## src/rtl/axi_lite_req_arbiter.sv

```systemverilog
// Round-robin arbiter that lets NUM_REQ local requesters share one AXI4-Lite slave,
// running one single-beat read or write at a time and routing the response back to the winner.
module axi_lite_req_arbiter #(
  parameter int NUM_REQ    = 4,
  parameter int ADDRESS    = 32,
  parameter int DATA_WIDTH = 32
) (
  input  logic                               ACLK,
  input  logic                               ARESET,
  input  logic [NUM_REQ-1:0]                 req_valid,
  output logic [NUM_REQ-1:0]                 req_ready,
  input  logic [NUM_REQ-1:0]                 req_write,
  input  logic [NUM_REQ*ADDRESS-1:0]         req_addr,
  input  logic [NUM_REQ*DATA_WIDTH-1:0]      req_wdata,
  input  logic [NUM_REQ*(DATA_WIDTH/8)-1:0]  req_wstrb,
  output logic [NUM_REQ-1:0]                 rsp_valid,
  output logic [DATA_WIDTH-1:0]              rsp_rdata,
  output logic [1:0]                         rsp_resp,
  output logic                               busy,
  output logic [$clog2(NUM_REQ)-1:0]         grant_id,
  output logic [ADDRESS-1:0]                 M_AWADDR,
  output logic                               M_AWVALID,
  input  logic                               M_AWREADY,
  output logic [DATA_WIDTH-1:0]              M_WDATA,
  output logic [DATA_WIDTH/8-1:0]            M_WSTRB,
  output logic                               M_WVALID,
  input  logic                               M_WREADY,
  input  logic [1:0]                         M_BRESP,
  input  logic                               M_BVALID,
  output logic                               M_BREADY,
  output logic [ADDRESS-1:0]                 M_ARADDR,
  output logic                               M_ARVALID,
  input  logic                               M_ARREADY,
  input  logic [DATA_WIDTH-1:0]              M_RDATA,
  input  logic [1:0]                         M_RRESP,
  input  logic                               M_RVALID,
  output logic                               M_RREADY
);

  localparam int ID_W   = $clog2(NUM_REQ);
  localparam int STRB_W = DATA_WIDTH / 8;

  typedef enum logic [2:0] {
    S_IDLE, S_WADDR, S_WRESP, S_RADDR, S_RDATA, S_RSP
  } state_t;

  state_t                  state_q, state_d;
  logic [ID_W-1:0]         rr_ptr_q, rr_ptr_d;
  logic [ID_W-1:0]         grant_id_q, grant_id_d;
  logic [ADDRESS-1:0]      addr_q, addr_d;
  logic [DATA_WIDTH-1:0]   wdata_q, wdata_d;
  logic [STRB_W-1:0]       wstrb_q, wstrb_d;
  logic                    aw_done_q, aw_done_d;
  logic                    w_done_q, w_done_d;
  logic [DATA_WIDTH-1:0]   rdata_q, rdata_d;
  logic [1:0]              resp_q, resp_d;

  logic [ADDRESS-1:0]      addr_arr  [NUM_REQ];
  logic [DATA_WIDTH-1:0]   wdata_arr [NUM_REQ];
  logic [STRB_W-1:0]       wstrb_arr [NUM_REQ];

  for (genvar g = 0; g < NUM_REQ; g++) begin : g_unpack
    assign addr_arr[g]  = req_addr[g*ADDRESS +: ADDRESS];
    assign wdata_arr[g] = req_wdata[g*DATA_WIDTH +: DATA_WIDTH];
    assign wstrb_arr[g] = req_wstrb[g*STRB_W +: STRB_W];
  end

  logic            win_found;
  logic [ID_W-1:0] win_id;
  logic [ID_W-1:0] cand;

  // Search starts at rr_ptr_q so the last winner drops to lowest priority.
  always_comb begin
    win_found = 1'b0;
    win_id    = '0;
    cand      = '0;
    for (int k = 0; k < NUM_REQ; k++) begin
      cand = ID_W'((int'(rr_ptr_q) + k) % NUM_REQ);
      if (!win_found && req_valid[cand]) begin
        win_found = 1'b1;
        win_id    = cand;
      end
    end
  end

  always_comb begin
    state_d    = state_q;
    rr_ptr_d   = rr_ptr_q;
    grant_id_d = grant_id_q;
    addr_d     = addr_q;
    wdata_d    = wdata_q;
    wstrb_d    = wstrb_q;
    aw_done_d  = aw_done_q;
    w_done_d   = w_done_q;
    rdata_d    = rdata_q;
    resp_d     = resp_q;
    req_ready  = '0;

    case (state_q)
      S_IDLE: begin
        if (win_found) begin
          req_ready[win_id] = 1'b1;
          grant_id_d        = win_id;
          addr_d            = addr_arr[win_id];
          wdata_d           = wdata_arr[win_id];
          wstrb_d           = wstrb_arr[win_id];
          aw_done_d         = 1'b0;
          w_done_d          = 1'b0;
          rr_ptr_d          = (int'(win_id) == NUM_REQ - 1) ? '0 : win_id + ID_W'(1);
          state_d           = req_write[win_id] ? S_WADDR : S_RADDR;
        end
      end
      S_WADDR: begin
        // AW and W retire independently; each VALID drops once its own handshake is seen.
        aw_done_d = aw_done_q | (M_AWVALID & M_AWREADY);
        w_done_d  = w_done_q | (M_WVALID & M_WREADY);
        if (aw_done_d && w_done_d) state_d = S_WRESP;
      end
      S_WRESP: begin
        if (M_BVALID) begin
          resp_d  = M_BRESP;
          rdata_d = '0;
          state_d = S_RSP;
        end
      end
      S_RADDR: begin
        if (M_ARREADY) state_d = S_RDATA;
      end
      S_RDATA: begin
        if (M_RVALID) begin
          resp_d  = M_RRESP;
          rdata_d = M_RDATA;
          state_d = S_RSP;
        end
      end
      S_RSP: begin
        state_d = S_IDLE;
      end
      default: begin
        state_d = S_IDLE;
      end
    endcase
  end

  always_ff @(posedge ACLK) begin
    if (ARESET) begin
      state_q    <= S_IDLE;
      rr_ptr_q   <= '0;
      grant_id_q <= '0;
      addr_q     <= '0;
      wdata_q    <= '0;
      wstrb_q    <= '0;
      aw_done_q  <= 1'b0;
      w_done_q   <= 1'b0;
      rdata_q    <= '0;
      resp_q     <= '0;
    end else begin
      state_q    <= state_d;
      rr_ptr_q   <= rr_ptr_d;
      grant_id_q <= grant_id_d;
      addr_q     <= addr_d;
      wdata_q    <= wdata_d;
      wstrb_q    <= wstrb_d;
      aw_done_q  <= aw_done_d;
      w_done_q   <= w_done_d;
      rdata_q    <= rdata_d;
      resp_q     <= resp_d;
    end
  end

  always_comb begin
    rsp_valid = '0;
    for (int i = 0; i < NUM_REQ; i++) begin
      rsp_valid[i] = (state_q == S_RSP) && (grant_id_q == ID_W'(i));
    end
  end

  assign rsp_rdata = (state_q == S_RSP) ? rdata_q : '0;
  assign rsp_resp  = (state_q == S_RSP) ? resp_q : 2'b00;
  assign busy      = (state_q != S_IDLE);
  assign grant_id  = grant_id_q;

  assign M_AWADDR  = addr_q;
  assign M_ARADDR  = addr_q;
  assign M_WDATA   = wdata_q;
  assign M_WSTRB   = wstrb_q;
  assign M_AWVALID = (state_q == S_WADDR) && !aw_done_q;
  assign M_WVALID  = (state_q == S_WADDR) && !w_done_q;
  assign M_BREADY  = (state_q == S_WRESP);
  assign M_ARVALID = (state_q == S_RADDR);
  assign M_RREADY  = (state_q == S_RDATA);

endmodule
```

## config.mk

```make
export PLATFORM = ihp-sg13g2
export DESIGN_NAME = axi_lite_req_arbiter
export DESIGN_NICKNAME = d
export VERILOG_FILES = /design/src/rtl/axi_lite_req_arbiter.sv
export SDC_FILE = /design/constraint.sdc
export NUM_CORES = 1
export LEC_CHECK = 0
export BUFFER_PORTS_ARGS = -buffer_cell sg13g2_buf_4
export CAP_MARGIN = 10
export CORE_MARGIN = 20
export CORE_UTILIZATION = 50
export CTS_CLUSTER_DIAMETER = 200
export DETAILED_ROUTE_END_ITERATION = 7
export GPL_TIMING_DRIVEN = 0
export PLACE_DENSITY = 0.93
export SYNTH_ARGS = -nofsm -noshare
export SYNTH_HDL_FRONTEND = slang
export SYNTH_SLANG_ARGS = --single-unit
```

## constraint.sdc

```tcl
create_clock -name ACLK -period 2.8 [get_ports ACLK]
set_input_delay 0.28 -clock ACLK [delete_from_list [all_inputs] [get_ports ACLK]]
set_output_delay 0.28 -clock ACLK [all_outputs]
set_load 0.02 [all_outputs]
```

## ihp-sg13g2_excerpts/config.mk

```make
# From ihp-sg13g2/config.mk (excerpt)
# The design's config.mk overrides what is set with ?=.
export DONT_USE_CELLS += \
sg13g2_lgcp_1 \
sg13g2_sighold \
sg13g2_slgcp_1 \
sg13g2_dfrbp_2
export IO_PLACER_V ?= Metal2
export IO_PLACER_H ?= Metal3
export CORE_MARGIN ?= 17.5
export PLACE_DENSITY ?= 0.65
export MIN_ROUTING_LAYER    ?= Metal2
export MAX_ROUTING_LAYER    ?= Metal5
```

## ihp-sg13g2_excerpts/tech.lef

```lef
# From ihp-sg13g2/lef/sg13g2_tech.lef (excerpt)
LAYER Metal1
  TYPE ROUTING ;
  DIRECTION HORIZONTAL ;
  PITCH 0.42 ;
  WIDTH 0.16 ;
END Metal1
LAYER Metal2
  TYPE ROUTING ;
  DIRECTION VERTICAL ;
  PITCH 0.48 ;
  WIDTH 0.20 ;
END Metal2
LAYER Metal3
  TYPE ROUTING ;
  DIRECTION HORIZONTAL ;
  PITCH 0.42 ;
  WIDTH 0.20 ;
END Metal3
LAYER Metal4
  TYPE ROUTING ;
  DIRECTION VERTICAL ;
  PITCH 0.48 ;
  WIDTH 0.20 ;
END Metal4
LAYER Metal5
  TYPE ROUTING ;
  DIRECTION HORIZONTAL ;
  PITCH 0.42 ;
  WIDTH 0.20 ;
END Metal5
# From ihp-sg13g2/lef/sg13g2_stdcell.lef (excerpt)
SITE CoreSite
  CLASS CORE ;
  SIZE 0.48 BY 3.78 ;
END CoreSite
```

## ihp-sg13g2_excerpts/setRC.tcl

```tcl
# From ihp-sg13g2/setRC.tcl (excerpt)
# kohm/um and pF/um, for estimates until the routed wires are extracted.
set_layer_rc -layer Metal2 -resistance 2.53519E-03 -capacitance 1.69121E-04
set_layer_rc -layer Metal3 -resistance 1.54329E-03 -capacitance 1.82832E-04
set_layer_rc -layer Metal4 -resistance 6.31424E-04 -capacitance 1.66454E-04
set_layer_rc -layer Metal5 -resistance 6.84051E-04 -capacitance 8.57431E-05
set_wire_rc -signal -resistance 2.07259E-03 -capacitance 1.73072E-04
set_wire_rc -clock -resistance 2.48603E-03 -capacitance 1.44812E-04
```

## ihp-sg13g2_excerpts/cells.lib

```liberty
/* An excerpt, not the whole library; the values are those that the flow read. Cells: for some kinds
   of gate, the type with the most total area after synthesis (run 1). It also covers part of the
   worst setup path after layout (run 1). Some of that path's arcs have their delay table, in full.
   The other tables are samples, cut to their first index points. Everything else is left out. */
/* ihp-sg13g2/lib/sg13g2_stdcell_typ_1p20V_25C.lib */
library (sg13g2_stdcell_typ_1p20V_25C) {
  delay_model : table_lookup;
  capacitive_load_unit (1,pf);
  leakage_power_unit : "1pW";
  time_unit : "1ns";
  voltage_unit : "1V";
  nom_temperature : 25;
  nom_voltage : 1.2;
  operating_conditions (sg13g2_stdcell_typ_1p20V_25C) {
    process : 1;
    temperature : 25;
    voltage : 1.2;
  }
  lu_table_template (TIMING_DELAY_7x7ds1) {
    variable_1 : input_net_transition;
    variable_2 : total_output_net_capacitance;
  }
  power_lut_template (passive_POWER_7x1ds1) {
    variable_1 : input_transition_time;
  }
  cell (sg13g2_a221oi_1) {
    area : 14.5152;
    cell_leakage_power : 157.856;
    pin (Y) {
      direction : "output";
      function : "!((A1*A2)+(B1*B2)+C1)";
      max_capacitance : 0.3;
    }
    pin (A1) {
      direction : "input";
      capacitance : 0.00296655;
    }
    pin (A2) {
      direction : "input";
      capacitance : 0.00300247;
    }
    pin (B1) {
      direction : "input";
      capacitance : 0.00292453;
    }
    pin (B2) {
      direction : "input";
      capacitance : 0.00302059;
    }
    pin (C1) {
      direction : "input";
      capacitance : 0.0028559;
    }
  }
  cell (sg13g2_buf_16) {
    area : 45.36;
    pin (X) {
      direction : "output";
      function : "A";
      max_capacitance : 4.8;
      timing () {
        related_pin : "A";
        timing_sense : positive_unate;
        timing_type : combinational;
        cell_rise (TIMING_DELAY_7x7ds1) {
          index_1 ("0.0186, 0.0966, 0.174, 0.3294, 0.6408, 1.263, 2.5074");
          index_2 ("0.001, 0.3744, 0.624, 1.0368, 1.728, 2.88, 4.8");
          values ( \
            "0.0559696, 0.129942, 0.174003, 0.246122, 0.366899, 0.567565, 0.901839", \
            "0.09361, 0.168776, 0.212744, 0.284899, 0.405533, 0.606663, 0.940961", \
            "0.118026, 0.195208, 0.238981, 0.311206, 0.431669, 0.632459, 0.966917", \
            "0.153532, 0.234971, 0.278392, 0.350112, 0.470125, 0.670778, 1.00496", \
            "0.20233, 0.294003, 0.336776, 0.408536, 0.527923, 0.72739, 1.06152", \
            "0.267844, 0.375442, 0.419163, 0.490642, 0.60992, 0.808407, 1.14129", \
            "0.357741, 0.487835, 0.534002, 0.609052, 0.728364, 0.926306, 1.25873" \
          );
        }
      }
    }
    pin (A) {
      direction : "input";
      capacitance : 0.0170499;
    }
  }
  cell (sg13g2_buf_8) {
    area : 23.5872;
    cell_leakage_power : 692.69;
    pin (X) {
      direction : "output";
      function : "A";
      max_capacitance : 2.4;
    }
    pin (A) {
      direction : "input";
      capacitance : 0.00856578;
    }
  }
  cell (sg13g2_dfrbpq_1) {
    area : 48.9888;
    cell_leakage_power : 510.516;
    pin (Q) {
      direction : "output";
      function : "IQ";
      max_capacitance : 0.3;
    }
    pin (CLK) {
      direction : "input";
      capacitance : 0.00276968;
      internal_power () {
        rise_power (passive_POWER_7x1ds1) {
          index_1 ("0.0186, 0.0966, 0.174");
          values ( \
            "0.0110468, 0.0106605, 0.0106869" \
          );
        }
      }
    }
    pin (D) {
      direction : "input";
      capacitance : 0.00141962;
    }
    pin (RESET_B) {
      direction : "input";
      capacitance : 0.00508666;
    }
    ff (IQ,IQN) {
      clear : "RESET_B'";
      clocked_on : "CLK";
      next_state : "D";
    }
  }
  cell (sg13g2_inv_1) {
    area : 5.4432;
    pin (Y) {
      direction : "output";
      function : "!(A)";
      max_capacitance : 0.3;
      timing () {
        related_pin : "A";
        timing_sense : negative_unate;
        timing_type : combinational;
        cell_fall (TIMING_DELAY_7x7ds1) {
          index_1 ("0.0186, 0.0966, 0.174, 0.3294, 0.6408, 1.263, 2.5074");
          index_2 ("0.001, 0.0234, 0.039, 0.0648, 0.108, 0.18, 0.3");
          values ( \
            "0.0198838, 0.0721482, 0.106608, 0.163526, 0.258838, 0.417664, 0.68239", \
            "0.0396842, 0.11785, 0.155482, 0.21366, 0.309006, 0.467732, 0.732414", \
            "0.0504068, 0.151895, 0.196172, 0.259858, 0.357974, 0.517016, 0.781368", \
            "0.0639681, 0.20284, 0.259958, 0.33725, 0.447722, 0.613551, 0.87889", \
            "0.0825663, 0.278092, 0.355484, 0.457674, 0.59548, 0.788178, 1.07181", \
            "0.10692, 0.382434, 0.493138, 0.633677, 0.820791, 1.06594, 1.40599", \
            "0.138582, 0.518518, 0.678865, 0.883179, 1.1421, 1.4823, 1.92415" \
          );
        }
      }
    }
    pin (A) {
      direction : "input";
      capacitance : 0.00286745;
    }
  }
  cell (sg13g2_mux2_1) {
    area : 18.144;
    cell_leakage_power : 246.339;
    pin (X) {
      direction : "output";
      function : "(!S*A0)+(S*A1)";
      max_capacitance : 0.3;
    }
    pin (A0) {
      direction : "input";
      capacitance : 0.00278055;
    }
    pin (A1) {
      direction : "input";
      capacitance : 0.00288461;
    }
    pin (S) {
      direction : "input";
      capacitance : 0.00505031;
    }
  }
  cell (sg13g2_nand2_1) {
    area : 7.2576;
    cell_leakage_power : 81.2456;
    pin (Y) {
      direction : "output";
      function : "!(A*B)";
      max_capacitance : 0.3;
    }
    pin (A) {
      direction : "input";
      capacitance : 0.00288593;
    }
    pin (B) {
      direction : "input";
      capacitance : 0.00297812;
    }
  }
}
```

# Use of the excerpt's cells after synthesis (run 1)
[synth_cells_by_type] cell="dfrbpq_1" n=111 total_area_um2=5437.8
[synth_cells_by_type] cell="a221oi_1" n=140 total_area_um2=2032.1
[synth_cells_by_type] cell="buf_8" n=44 total_area_um2=1037.8
[synth_cells_by_type] cell="mux2_1" n=48 total_area_um2=870.9
[synth_cells_by_type] cell="nand2_1" n=74 total_area_um2=537.1
[synth_cells_by_type] cell="inv_1" n=77 total_area_um2=419.1
[synth_cells_by_type] cell="buf_16" n=1 total_area_um2=45.4
[synth_cells_by_type] cell="other types (20)" n=279 total_area_um2=2753.0
[synth_cells_by_type] cell="total" n=774 total_area_um2=13133.2

# Slew, load and delay along the final worst setup path (run 1)
# With extracted wires. A load is pins plus wire; the timer also models wire resistance, so a delay can differ from the table's value at that load.
[layout_path_start] path_kind="register to output" launch_clk_at_ns=0.2977
[layout_path_arcs] cell="dfrbpq_1" pins="CLK to Q" edges="rise to rise" input_wire_delay_ns=0.0000 input_slew_ns=0.0300 fanout=1 load_cap_pF=0.0190 cell_delay_ns=0.2143 out_arrival_ns=0.5120
[layout_path_arcs] cell="buf_16" pins="A to X" edges="rise to rise" input_wire_delay_ns=0.0002 input_slew_ns=0.0848 fanout=3 load_cap_pF=0.0111 cell_delay_ns=0.0899 out_arrival_ns=0.6020
[layout_path_arcs] cell="buf_1" pins="A to X" edges="rise to rise" input_wire_delay_ns=0.0001 input_slew_ns=0.0200 fanout=8 load_cap_pF=0.0333 cell_delay_ns=0.1434 out_arrival_ns=0.7456
[layout_path_arcs] cell="inv_1" pins="A to Y" edges="rise to fall" input_wire_delay_ns=0.0004 input_slew_ns=0.1412 fanout=4 load_cap_pF=0.0186 cell_delay_ns=0.1176 out_arrival_ns=0.8635
[layout_path_arcs] cell="nor2_2" pins="A to Y" edges="fall to rise" input_wire_delay_ns=0.0001 input_slew_ns=0.0920 fanout=2 load_cap_pF=0.0107 cell_delay_ns=0.0932 out_arrival_ns=0.9569
[layout_path_arcs] cell="mux2_1" pins="A0 to X" edges="rise to rise" input_wire_delay_ns=0.0002 input_slew_ns=0.0653 fanout=1 load_cap_pF=0.0058 cell_delay_ns=0.1135 out_arrival_ns=1.0705
[layout_path_arcs] cell="a21o_1" pins="A2 to X" edges="rise to rise" input_wire_delay_ns=0.0001 input_slew_ns=0.0432 fanout=1 load_cap_pF=0.0045 cell_delay_ns=0.1061 out_arrival_ns=1.1767
[layout_path_arcs] cell="buf_4" pins="A to X" edges="rise to rise" input_wire_delay_ns=0.0000 input_slew_ns=0.0369 fanout=5 load_cap_pF=0.0519 cell_delay_ns=0.1220 out_arrival_ns=1.2987
[layout_path_arcs] cell="buf_8" pins="A to X" edges="rise to rise" input_wire_delay_ns=0.0005 input_slew_ns=0.0665 fanout=3 load_cap_pF=0.0286 cell_delay_ns=0.0898 out_arrival_ns=1.3891
[layout_path_arcs] cell="buf_4" pins="A to X" edges="rise to rise" input_wire_delay_ns=0.0002 input_slew_ns=0.0291 fanout=3 load_cap_pF=0.0216 cell_delay_ns=0.0932 out_arrival_ns=1.4825
[layout_path_arcs] cell="buf_1" pins="A to X" edges="rise to rise" input_wire_delay_ns=0.0001 input_slew_ns=0.0378 fanout=8 load_cap_pF=0.0469 cell_delay_ns=0.1889 out_arrival_ns=1.6716
[layout_path_arcs] cell="and2_1" pins="B to X" edges="rise to rise" input_wire_delay_ns=0.0005 input_slew_ns=0.1958 fanout=1 load_cap_pF=0.0048 cell_delay_ns=0.1392 out_arrival_ns=1.8112
[layout_path_arcs] cell="buf_4" pins="A to X" edges="rise to rise" input_wire_delay_ns=0.0000 input_slew_ns=0.0397 fanout=1 load_cap_pF=0.0422 cell_delay_ns=0.1147 out_arrival_ns=1.9260
[layout_capture] arrival_time_ns=1.9285 required_ns=2.5200 path_slack_ns=0.5915

==> results of run 1 <==
layout by cell type, fill, tap and decap left out:
| master | Yosys | final |
|---|---|---|
| a21o_1 | 2 | 2 |
| a21oi_1 | 14 | 14 |
| a221oi_1 | 140 | 140 |
| a22oi_1 | 33 | 33 |
| and2_1 | 37 | 37 |
| and3_1 | 4 | 4 |
| buf_1 | 48 | 119 |
| buf_16 | 1 | 17 |
| buf_2 | 10 | 10 |
| buf_4 | 10 | 477 |
| buf_8 | 44 | 45 |
| dfrbpq_1 | 111 | 111 |
| inv_1 | 77 | 78 |
| inv_2 | 1 | 1 |
| mux2_1 | 48 | 48 |
| mux2_2 | 24 | 24 |
| nand2_1 | 74 | 74 |
| nand2b_1 | 5 | 5 |
| nand2b_2 | 1 | 1 |
| nand3_1 | 1 | 1 |
| nor2_1 | 51 | 51 |
| nor2_2 | 2 | 2 |
| nor2b_1 | 9 | 9 |
| nor3_1 | 13 | 13 |
| o21ai_1 | 11 | 11 |
| or2_1 | 2 | 2 |
| tiehi | 1 | 111 |
worst max-delay path, cell delays in order, from the launching register on:
cell and delay (ns):
dfrbpq_1 0.21, buf_16 0.09, buf_1 0.14, inv_1 0.12, nor2_2 0.09, mux2_1 0.11, a21o_1 0.11, buf_4 0.12
buf_8 0.09, buf_4 0.09, buf_1 0.19, and2_1 0.14, buf_4 0.11
cell type report:
cell class	count	share of cell area, %
clock inverters	1	0.0248
repair buffers	538	33.2
clock buffers	17	3.41
plain buffers	113	7.59
tie cells	111	3.66
inverters	78	1.94
multi-input cells	471	25.5
flip-flops and latches	111	24.7
through the flow:
step                      std cells  instance area, um2  total power [mW]  worst slack, ns  hold slack (ns)
final                          1440               22000              8.92            0.591            0.161
after CTS                      1440               22000              8.91            0.604            0.126
after global routing           1440               22000              9.32            0.468            0.138
after floorplan                 884               13900              5.60             1.42            0.274
after global placement         1351               20700              7.28             1.21            0.289
after detailed placement       1422               21200              7.57            0.741            0.293
how the worst max path moves through the flow:
stage | startpoint | endpoint | slack (ns)
after global routing | rr_ptr_q[1]$_SDFFE_PP0P_ | req_ready[0] | 0.47
final | rr_ptr_q[1]$_SDFFE_PP0P_ | req_ready[0] | 0.59
after detailed placement | req_valid[2] | M_ARADDR[10]$_SDFFE_PP0P_ | 0.74
after global placement | req_valid[2] | req_ready[1] | 1.21
after CTS | rr_ptr_q[1]$_SDFFE_PP0P_ | req_ready[0] | 0.60
after floorplan | req_valid[2] | req_ready[1] | 1.42
per-layer routing:
layer,track usage [%],up-vias,wire length (um)
Metal4,0.506,6,2790
Metal5,0,-,19
Metal3,25.9,391,22200
Metal2,39.2,3948,24400
Metal1,-,4093,-
logic make-up after synthesis:
kind of cell,Yosys count,synth area share (%)
AO/OA/AOI/OAI,200,20.1
buffers and inverters,191,15.9
flip-flops,111,41.4
multiplexers,72,10.3
other,1,0.0553
AND/OR/NAND/NOR,199,12.2
where the power goes:
| group | internal (mW) | switching [mW] |
|---|---|---|
| sequential | 2.89 | 0.263 |
| combinational | 2.26 | 2.19 |
| clock | 0.857 | 0.461 |
| total | 6.01 | 2.91 |
state kept, by name, summed over array words and instances (netlist names):
register,cells
state_q,3
aw_done_q,1
M_WSTRB,4
M_WDATA,32
grant_id,2
rdata_q,32
resp_q,2
rr_ptr_q,2
w_done_q,1
M_ARADDR,32
==> impl_metrics.env, run 1 <==
export IMPL_num_tap_cells=0
export IMPL_numPortBuffers=467
export IMPL_hold_path_endpoint="state_q[1]$_SDFFE_PP0P_"
export IMPL_globalRouteTotalUtil_pct=16.0
export IMPL_period_needed_ns=2.21
export IMPL_synthFlopType="dfrbpq_1"
export IMPL_routabilityCongestion=0.648
export IMPL_clock_sinks=111
export IMPL_fill_cells=914
export IMPL_yosysMostFrequentCell="a221oi_1"
export IMPL_rsz0062_at_grt="false"
export IMPL_grt_first_pass_wirelength_um=72200
export IMPL_postCtsSetupRepairBufs=0
export IMPL_cts_tree="built"
export IMPL_ys_types=27
export IMPL_antenna_left=0
export IMPL_yosys_area_top_type="dfrbpq_1"
export IMPL_setup_tns_ns=0
export IMPL_cp_end_kind="output port"
export IMPL_antenna_found_initial=0
export IMPL_grt_pass1_vias=8822
export IMPL_drive_gt1_share_pct=40.1
export IMPL_die_y_um=202
export IMPL_dieWidth_um=202
export IMPL_synth_top_area_share_pct=41.4
export IMPL_r2r_end="M_ARADDR[7]$_SDFFE_PP0P_"
export IMPL_num_vias=8438
export IMPL_fin_crit_sh_pct=78.9
export IMPL_yosysSeqAreaShare_pct=41.4
export IMPL_cts_buffers=17
export IMPL_drc=0
export IMPL_r2r_start="state_q[2]$_SDFFE_PP0P_"
export IMPL_drv_cap=0
export IMPL_first_pass_iters=5
export IMPL_criticalPathCategory="reg2out"
export IMPL_drt_initial_drc_count=696
export IMPL_drv_slew=0
export IMPL_critPathLaunchType="flip-flop"
export IMPL_die_area_um2=40800
export IMPL_fin_util_pct=85.6
export IMPL_hold_buffers=0
export IMPL_p_leak_nw=479
export IMPL_area_growth_pct=67.4
export IMPL_outcome="finished with violations"
export IMPL_drt_wl_total_um=49400
export IMPL_cp_required_ns=2.52
export IMPL_drv_fanout=1
export IMPL_yosys_top_cells_area="dfrbpq_1 41%, a221oi_1 15%, buf_8 7.9%"
export IMPL_p_per_area_nw_per_um2=406
export IMPL_antennaDiodeCount=0
export IMPL_wl_per_cell_um=34.3
export IMPL_hpwl_um=42400
export IMPL_cts_buffer_depth=2
export IMPL_grt_max_degree=17
export IMPL_syn_area_um2=13100
export IMPL_violations="fanout limit"
export IMPL_postSynthCellCount=774
export IMPL_hp_class="in2reg"
export IMPL_tightest_slew_ns=0.367
export IMPL_htreeDepth=4
export IMPL_start_util_pct=51.1
export IMPL_rr_worst_depth=12
export IMPL_clk_pin_slew_worst_paths_ns=0.03
export IMPL_vdd_drop_max_mv=7.17
export IMPL_num_rows=42
export IMPL_yosys_top_cells_count="140 x a221oi_1, 111 x dfrbpq_1, 77 x inv_1, 74 x nand2_1, 51 x nor2_1"
export IMPL_worstPathArrival_ns=1.93
export IMPL_io_pins=473
export IMPL_hold_depth=3
export IMPL_final_setup_viol_count=0
export IMPL_overflow=0
export IMPL_clock_skew_ns=0.00721
export IMPL_regArea_um2=5440
export IMPL_finalHoldViolCount=0
export IMPL_ctsResizeCount=0
export IMPL_core_um2=25700
export IMPL_fin_nets=1764
export IMPL_clk_latency_ns=0.30
export IMPL_avgSynthCellArea_um2=17.0
export IMPL_crit_fanout=8
export IMPL_max_freq_mhz=453
export IMPL_synth_seq_cells=111
export IMPL_min_from="ARESET"
export IMPL_r2r_setup_slack_ns=0.82
export IMPL_multiInputGateArea_um2=5600
export IMPL_vias_per_cell=5.86
export IMPL_cts_root_buffer="buf_8"
export IMPL_yosys_warnings=1
export IMPL_relSlewSlack_pct=85.4
(Power assumes the default switching activity.)
==> run 2: changes to the inputs <==
Settings changed: ABC_AREA set to 1, CORE_UTILIZATION 50 to 47, PLACE_DENSITY 0.93 to 0.88.
Clock period 2.8 ns to 2.3 ns, I/O delays scaled along.
==> run 2 against run 1 <==
Against the previous run: the flow still finishes with violations (fanout limit); count of clock-buffer cells in the layout is the same; die area increased by 7.7%; combinational power increased by 72%; highest routed layer unchanged.
==> impl_metrics.env, run 2 <==
export IMPL_first_pass_iters=5
export IMPL_grt_busiest_layer="Metal2"
export IMPL_cts_buffers=17
export IMPL_yosysMostFrequentCell="nand2_1"
export IMPL_num_vias=9195
export IMPL_final_common_cell="buf_4"
export IMPL_hp_class="in2reg"
export IMPL_clock_sinks=111
export IMPL_ys_types=29
export IMPL_start_util_pct=48.0
export IMPL_wl_per_cell_um=31.0
export IMPL_clk_latency_ns=0.30
export IMPL_antennaDiodeCount=0
export IMPL_hold_depth=2
export IMPL_antenna_left=0
export IMPL_cts_buffer_depth=2
export IMPL_drt_initial_drc_count=631
export IMPL_yosys_top_cells_area="dfrbpq_1 40%, nand2_1 12%, nor2b_1 7.0%"
export IMPL_final_setup_viol_count=0
export IMPL_drive_gt1_share_pct=36.0
export IMPL_die_y_um=210
export IMPL_violations="fanout limit"
export IMPL_hpwl_um=45100
export IMPL_grt_pass1_vias=9198
export IMPL_layout_cells_non_filler=1679
export IMPL_fin_crit_sh_pct=95.3
export IMPL_grt_max_degree=17
export IMPL_globalRouteTotalUtil_pct=15.6
export IMPL_area_growth_pct=66.5
export IMPL_drt_wl_total_um=52000
export IMPL_drv_cap=0
export IMPL_drc=0
export IMPL_htreeDepth=4
export IMPL_drv_fanout=1
export IMPL_clk_pin_slew_worst_paths_ns=0.03
export IMPL_worstPathArrival_ns=1.96
export IMPL_r2r_end="M_ARADDR[14]$_SDFFE_PP0P_"
export IMPL_max_freq_mhz=456
export IMPL_fin_area_um2=22500
export IMPL_clock_skew_ns=0.00333
export IMPL_fin_nets=2003
export IMPL_die_area_um2=44000
export IMPL_hold_path_endpoint="rdata_q[0]$_SDFFE_PP0P_"
export IMPL_num_rows=44
export IMPL_drv_slew=0
export IMPL_period_needed_ns=2.19
export IMPL_cts_tree="built"
export IMPL_grtUsagemetal3_pct=24.1
export IMPL_overflow=0
export IMPL_numPortBuffers=471
export IMPL_cp_end_kind="output port"
export IMPL_postSynthCellCount=1003
export IMPL_vdd_drop_max_mv=8.05
export IMPL_outcome="finished with violations"
export IMPL_fin_util_pct=80.0
export IMPL_yosys_top_cells_count="216 x nand2_1, 111 x dfrbpq_1, 104 x nor2b_1, 100 x nor2_1, 92 x o21ai_1"
export IMPL_r2r_setup_slack_ns=0.14
export IMPL_num_tap_cells=0
export IMPL_fill_cells=1220
export IMPL_syn_area_um2=13500
export IMPL_grt_first_pass_wirelength_um=74800
export IMPL_placed_area_um2=21700
export IMPL_core_um2=28200
export IMPL_rr_worst_depth=18
export IMPL_io_pins=473
export IMPL_synth_seq_cells=111
export IMPL_yosys_warnings=1
export IMPL_cts_root_buffer="buf_8"
export IMPL_mostFrequentLayoutCells="490 x buf_4, 216 x nand2_1, 124 x buf_1"
export IMPL_min_from="ARESET"
export IMPL_p_leak_nw=574
export IMPL_yosysSeqAreaShare_pct=40.2
export IMPL_metal2_usage_pct=38.8
export IMPL_routabilityCongestion=0.670
export IMPL_synth_top_area_share_pct=40.2
export IMPL_yosys_area_top_type="dfrbpq_1"
export IMPL_vias_per_cell=5.48
export IMPL_finalHoldViolCount=0
export IMPL_critPathLaunchType="flip-flop"
export IMPL_criticalPathCategory="reg2out"
export IMPL_r2r_start="rr_ptr_q[0]$_SDFFE_PP0P_"
export IMPL_dieWidth_um=210
export IMPL_avgSynthCellArea_um2=13.5
export IMPL_grtUsagemetal4_pct=1.36
export IMPL_post_place_cells=1652
export IMPL_crit_fanout=8
export IMPL_cp_required_ns=2.07
export IMPL_cp_startpoint="rr_ptr_q[0]$_SDFFE_PP0P_"
export IMPL_tightest_slew_ns=0.273
export IMPL_relSlewSlack_pct=89.1
export IMPL_setup_tns_ns=0
export IMPL_antenna_found_initial=0
export IMPL_synthFlopType="dfrbpq_1"
export IMPL_p_per_area_nw_per_um2=573
run 2: changes by cell type after synthesis, moves of 45 or more:
cell	delta
nand2_1	+142
a221oi_1	-139
nor2b_1	+95
o21ai_1	+81
nand3_1	+61
a21oi_1	+60
nor2_1	+49
mux2_1	-48
inv_1	-45
run 2: kinds of logic after synthesis:
group	Yosys count	synth area share, %
simple gates	529	31.7
compound gates	219	15.9
buf+inv	141	11.9
flops	111	40.2
xor+xnor	2	0.214
other cells	1	0.0536
run 2: per-stage QoR:
step	hold WS [ns]	power [mW]	setup WS [ns]
after floorplan	0.287	8.25	0.799
after global placement	0.299	10.6	0.623
after detailed placement	0.303	11.1	-0.0486
after CTS	0.0639	12.8	0.00184
after global routing	0.0686	13.6	-0.0253
final	0.0819	12.9	0.108
run 2: repair_timing:
item                                    CTS  global route
hold buffers                              0             0
setup buffers                             2             7
pin swaps                                 2             3
endpoints found under the hold margin     0             0
endpoints found under the setup margin   20            20
gates resized for setup                   6            12
run 2: worst max-delay path by stage:
stage	end	slack [ns]
2_1_floorplan	req_ready[1]	0.80
3_3_place_gp	req_ready[3]	0.62
3_5_place_dp	M_ARADDR[14]$_SDFFE_PP0P_	-0.05
4_1_cts	req_ready[1]	0.002
5_1_grt	req_ready[2]	-0.03
6_report	req_ready[2]	0.11
run 2: cell type report:
type	count	area, um2	share of cell area [%]
Buffer	104	1390	6.17
Clock buffer	17	749	3.32
Clock inverter	1	5.44	0.0241
Inverter	37	225	0.998
Multi-Input combinational cell	750	6490	28.8
Sequential cell	111	5440	24.1
Tie cell	111	806	3.57
Timing Repair Buffer	548	7440	33.0
run 2: per-layer routing:
layer	wire, um	vias to the layer above
Metal2	26500	4250
Metal4	2820	4
Metal3	22700	353
Metal1	-	4588
Metal5	18	-
run 2: report_power, final:
part	switching [mW]	internal [mW]
clock network	0.550	1.04
logic	4.12	3.54
registers	0.251	3.40
total	4.92	7.98
run 2: worst max-delay path, cell delays in order (launching register included):
cell	delay, ns
dfrbpq_2	0.22
buf_16	0.08
buf_4	0.11
xnor2_1	0.14
buf_1	0.11
nand4_1	0.17
buf_1	0.11
nand3_1	0.07
buf_2	0.11
nand2_2	0.10
buf_4	0.12
buf_4	0.11
nor2_1	0.08
buf_4	0.12
==> run 3: changes to the inputs <==
Settings changed: CORE_UTILIZATION 47 to 43, PLACE_DENSITY 0.88 to 0.85.
Clock period 2.3 ns to 1.9 ns, I/O delays scaled along.
==> run 3 against run 2 <==
Against the previous run: the run ends with fanout limit, setup timing unresolved; critical path depth is 2 higher; final cell count is 1.1% higher; count of clock-buffer cells in the layout stayed put; non-clock buffer count is 19 higher; sequential cell count stayed put; clock skew is 0.0029 ns higher; register-to-register slack worse by 0.18 ns; hold slack worse by 0.044 ns; sequential share of layout area is 0.69 points lower; sequential power is 21% higher; critical path type unchanged; largest power group unchanged.
==> impl_metrics.env, run 3 (synthesized netlist as in run 2, its figures left out) <==
export IMPL_tightest_slew_ns=0.279
export IMPL_grt_first_pass_wirelength_um=76300
export IMPL_start_util_pct=44.0
export IMPL_hpwl_um=45900
export IMPL_fin_nets=2022
export IMPL_cp_required_ns=1.71
export IMPL_p_per_area_nw_per_um2=719
export IMPL_violations="fanout limit, setup timing"
export IMPL_globalRouteTotalUtil_pct=14.8
export IMPL_io_pins=473
export IMPL_drv_fanout=1
export IMPL_fill_cells=1392
export IMPL_dieWidth_um=217
export IMPL_path_buf_inv=8
export IMPL_outcome="finished with violations"
export IMPL_hold_ws_ns=0.0383
export IMPL_r2r_start="rr_ptr_q[0]$_SDFFE_PP0P_"
export IMPL_clock_skew_ns=0.00624
export IMPL_rr_worst_depth=15
export IMPL_clock_sinks=111
export IMPL_num_tap_cells=0
export IMPL_drive_gt1_share_pct=38.5
export IMPL_setup_ws_ns=-0.0650
export IMPL_overflow=0
export IMPL_power_switching_mw=6.24
export IMPL_num_vias=9160
export IMPL_power_switching_share_pct=37.4
export IMPL_cts_root_buffer="buf_8"
export IMPL_final_common_cell="buf_4"
export IMPL_worstPathArrival_ns=1.77
export IMPL_pre_cts_slack_ns=-0.529
export IMPL_layout_cells_non_filler=1698
export IMPL_wirelength_metal2_um=27400
export IMPL_clk_latency_ns=0.30
export IMPL_grt_pass1_vias=9351
export IMPL_cpLargestDelayFamily="buffers and inverters"
export IMPL_r2r_setup_slack_ns=-0.04
export IMPL_first_pass_iters=5
export IMPL_hold_buffers=0
export IMPL_fin_crit_sh_pct=103
export IMPL_core_um2=30800
export IMPL_metal3_length_um=23800
export IMPL_die_area_um2=47300
export IMPL_cp_common_cell="buf_16"
export IMPL_drv_cap=0
export IMPL_cts_buffer_depth=2
export IMPL_drv_slew=0
export IMPL_clockPowerShare_pct=11.7
export IMPL_seqPwrFrac_pct=26.5
export IMPL_setup_worst_path_end="req_ready[3]"
export IMPL_numPortBuffers=471
export IMPL_cp_startpoint="rr_ptr_q[0]$_SDFFE_PP0P_"
export IMPL_intPower_mw=10.4
export IMPL_drc=0
export IMPL_final_setup_viol_count=14
export IMPL_finalHoldViolCount=0
export IMPL_pwr_share_comb_pct=61.8
export IMPL_crit_fanout=8
export IMPL_hp_class="in2reg"
export IMPL_antenna_left=0
export IMPL_criticalPathCategory="reg2out"
export IMPL_crit_path_top_delay_cell="dfrbpq_2"
export IMPL_wl_per_cell_um=31.6
export IMPL_die_y_um=217
export IMPL_p_leak_nw=712
export IMPL_r2r_end="M_WDATA[19]$_SDFFE_PP0P_"
export IMPL_area_growth_pct=71.4
export IMPL_antenna_found_initial=0
export IMPL_grt_max_degree=17
export IMPL_rsz0062_at_grt="true"
export IMPL_clk_pin_slew_worst_paths_ns=0.03
export IMPL_path_cells="buf_16 -> buf_16 -> xnor2_1 -> nor2_2 -> o21ai_1 -> buf_1 -> nand2_1 -> nor2b_2 -> nor2_2 -> buf_8 -> buf_16 -> buf_16 -> inv_4 -> nor2_2 -> buf_8"
export IMPL_cp_end_kind="output port"
export IMPL_period_needed_ns=1.96
export IMPL_drt_wl_total_um=53700
export IMPL_num_rows=46
export IMPL_post_place_cells=1652
export IMPL_antennaDiodeCount=0
export IMPL_cts_buffers=17
export IMPL_vdd_drop_max_mv=10.1
export IMPL_metal4_length_um=2490
export IMPL_max_freq_mhz=509
export IMPL_mostFrequentLayoutCells="495 x buf_4, 209 x nand2_1, 117 x buf_1"
export IMPL_cp_depth=15
export IMPL_routabilityCongestion=0.654
export IMPL_critPathLaunchType="flip-flop"
export IMPL_relSlewSlack_pct=88.9
export IMPL_slowest_delay_ns=0.22
export IMPL_cts_tree="built"
export IMPL_vias_per_cell=5.39
export IMPL_drt_initial_drc_count=548
export IMPL_htreeDepth=4
-- run 3: power by group through the flow --
stage | Sequential, mW | Clock, mW | Combinational, mW
2_1_floorplan | 4.61 | 0 | 5.38
3_3_place_gp | 4.42 | 0 | 8.43
3_5_place_dp | 4.45 | 0 | 9.07
4_1_cts | 4.42 | 1.97 | 9.85
5_1_grt | 4.47 | 2.05 | 11.1
6_report | 4.43 | 1.94 | 10.3
-- run 3: metal layers --
layer   track usage (%)  share of wire [%]  vias up
Metal2             37.1                 51     4222
Metal3             23.4                 44      322
Metal5                0              0.024        -
Metal1                -                  -     4614
Metal4            0.306                4.6        2
-- run 3: final cells by class --
type | instances | area (um2) | area share, %
timing repair buffer | 567 | 7930 | 34.2
multi-input combinational | 750 | 6570 | 28.3
sequential | 111 | 5440 | 23.4
buffer | 104 | 1470 | 6.34
tie | 111 | 806 | 3.47
clock buffer | 17 | 749 | 3.23
inverter | 37 | 240 | 1.03
clock inverter | 1 | 5.44 | 0.0235
-- run 3: worst register-to-register path: cells and delay by family (launching register included) --
family	cells	stage delay [ns]
compound gates	2	0.26
flops	1	0.22
buf+inv	6	0.64
simple gates	6	0.57
xor+xnor	1	0.12
-- run 3: per-stage QoR --
step           TNS (ns)  power (mW)  area, um2  utilization (%)
4_1_cts          -0.172        16.2      22900             74.4
3_3_place_gp          0        12.9      21200             68.8
5_1_grt           -6.49        17.6      23200             75.3
2_1_floorplan         0        9.99      14300                -
3_5_place_dp     -17.40        13.5      21700             70.4
6_report         -0.295        16.7      23200             75.3
-- run 3: worst min path at each step --
| stage | end | slack [ns] | start | cells past startpoint |
|---|---|---|---|---|
| floorplan | rdata_q[0]$_SDFFE_PP0P_ | 0.29 | rdata_q[0]$_SDFFE_PP0P_ | 2 |
| finish | rdata_q[0]$_SDFFE_PP0P_ | 0.04 | ARESET | 2 |
| global placement | rdata_q[25]$_SDFFE_PP0P_ | 0.30 | rdata_q[25]$_SDFFE_PP0P_ | 2 |
| detailed placement | rdata_q[23]$_SDFFE_PP0P_ | 0.30 | rdata_q[23]$_SDFFE_PP0P_ | 2 |
| CTS | rdata_q[0]$_SDFFE_PP0P_ | 0.01 | ARESET | 2 |
| global route | rdata_q[0]$_SDFFE_PP0P_ | 0.02 | ARESET | 2 |
-- run 3: repair_timing --
item,in CTS,in global routing
resized for setup,63,49
hold endpoints to repair,0,0
pin swaps,13,17
setup buffers,18,14
setup endpoints to repair,75,70
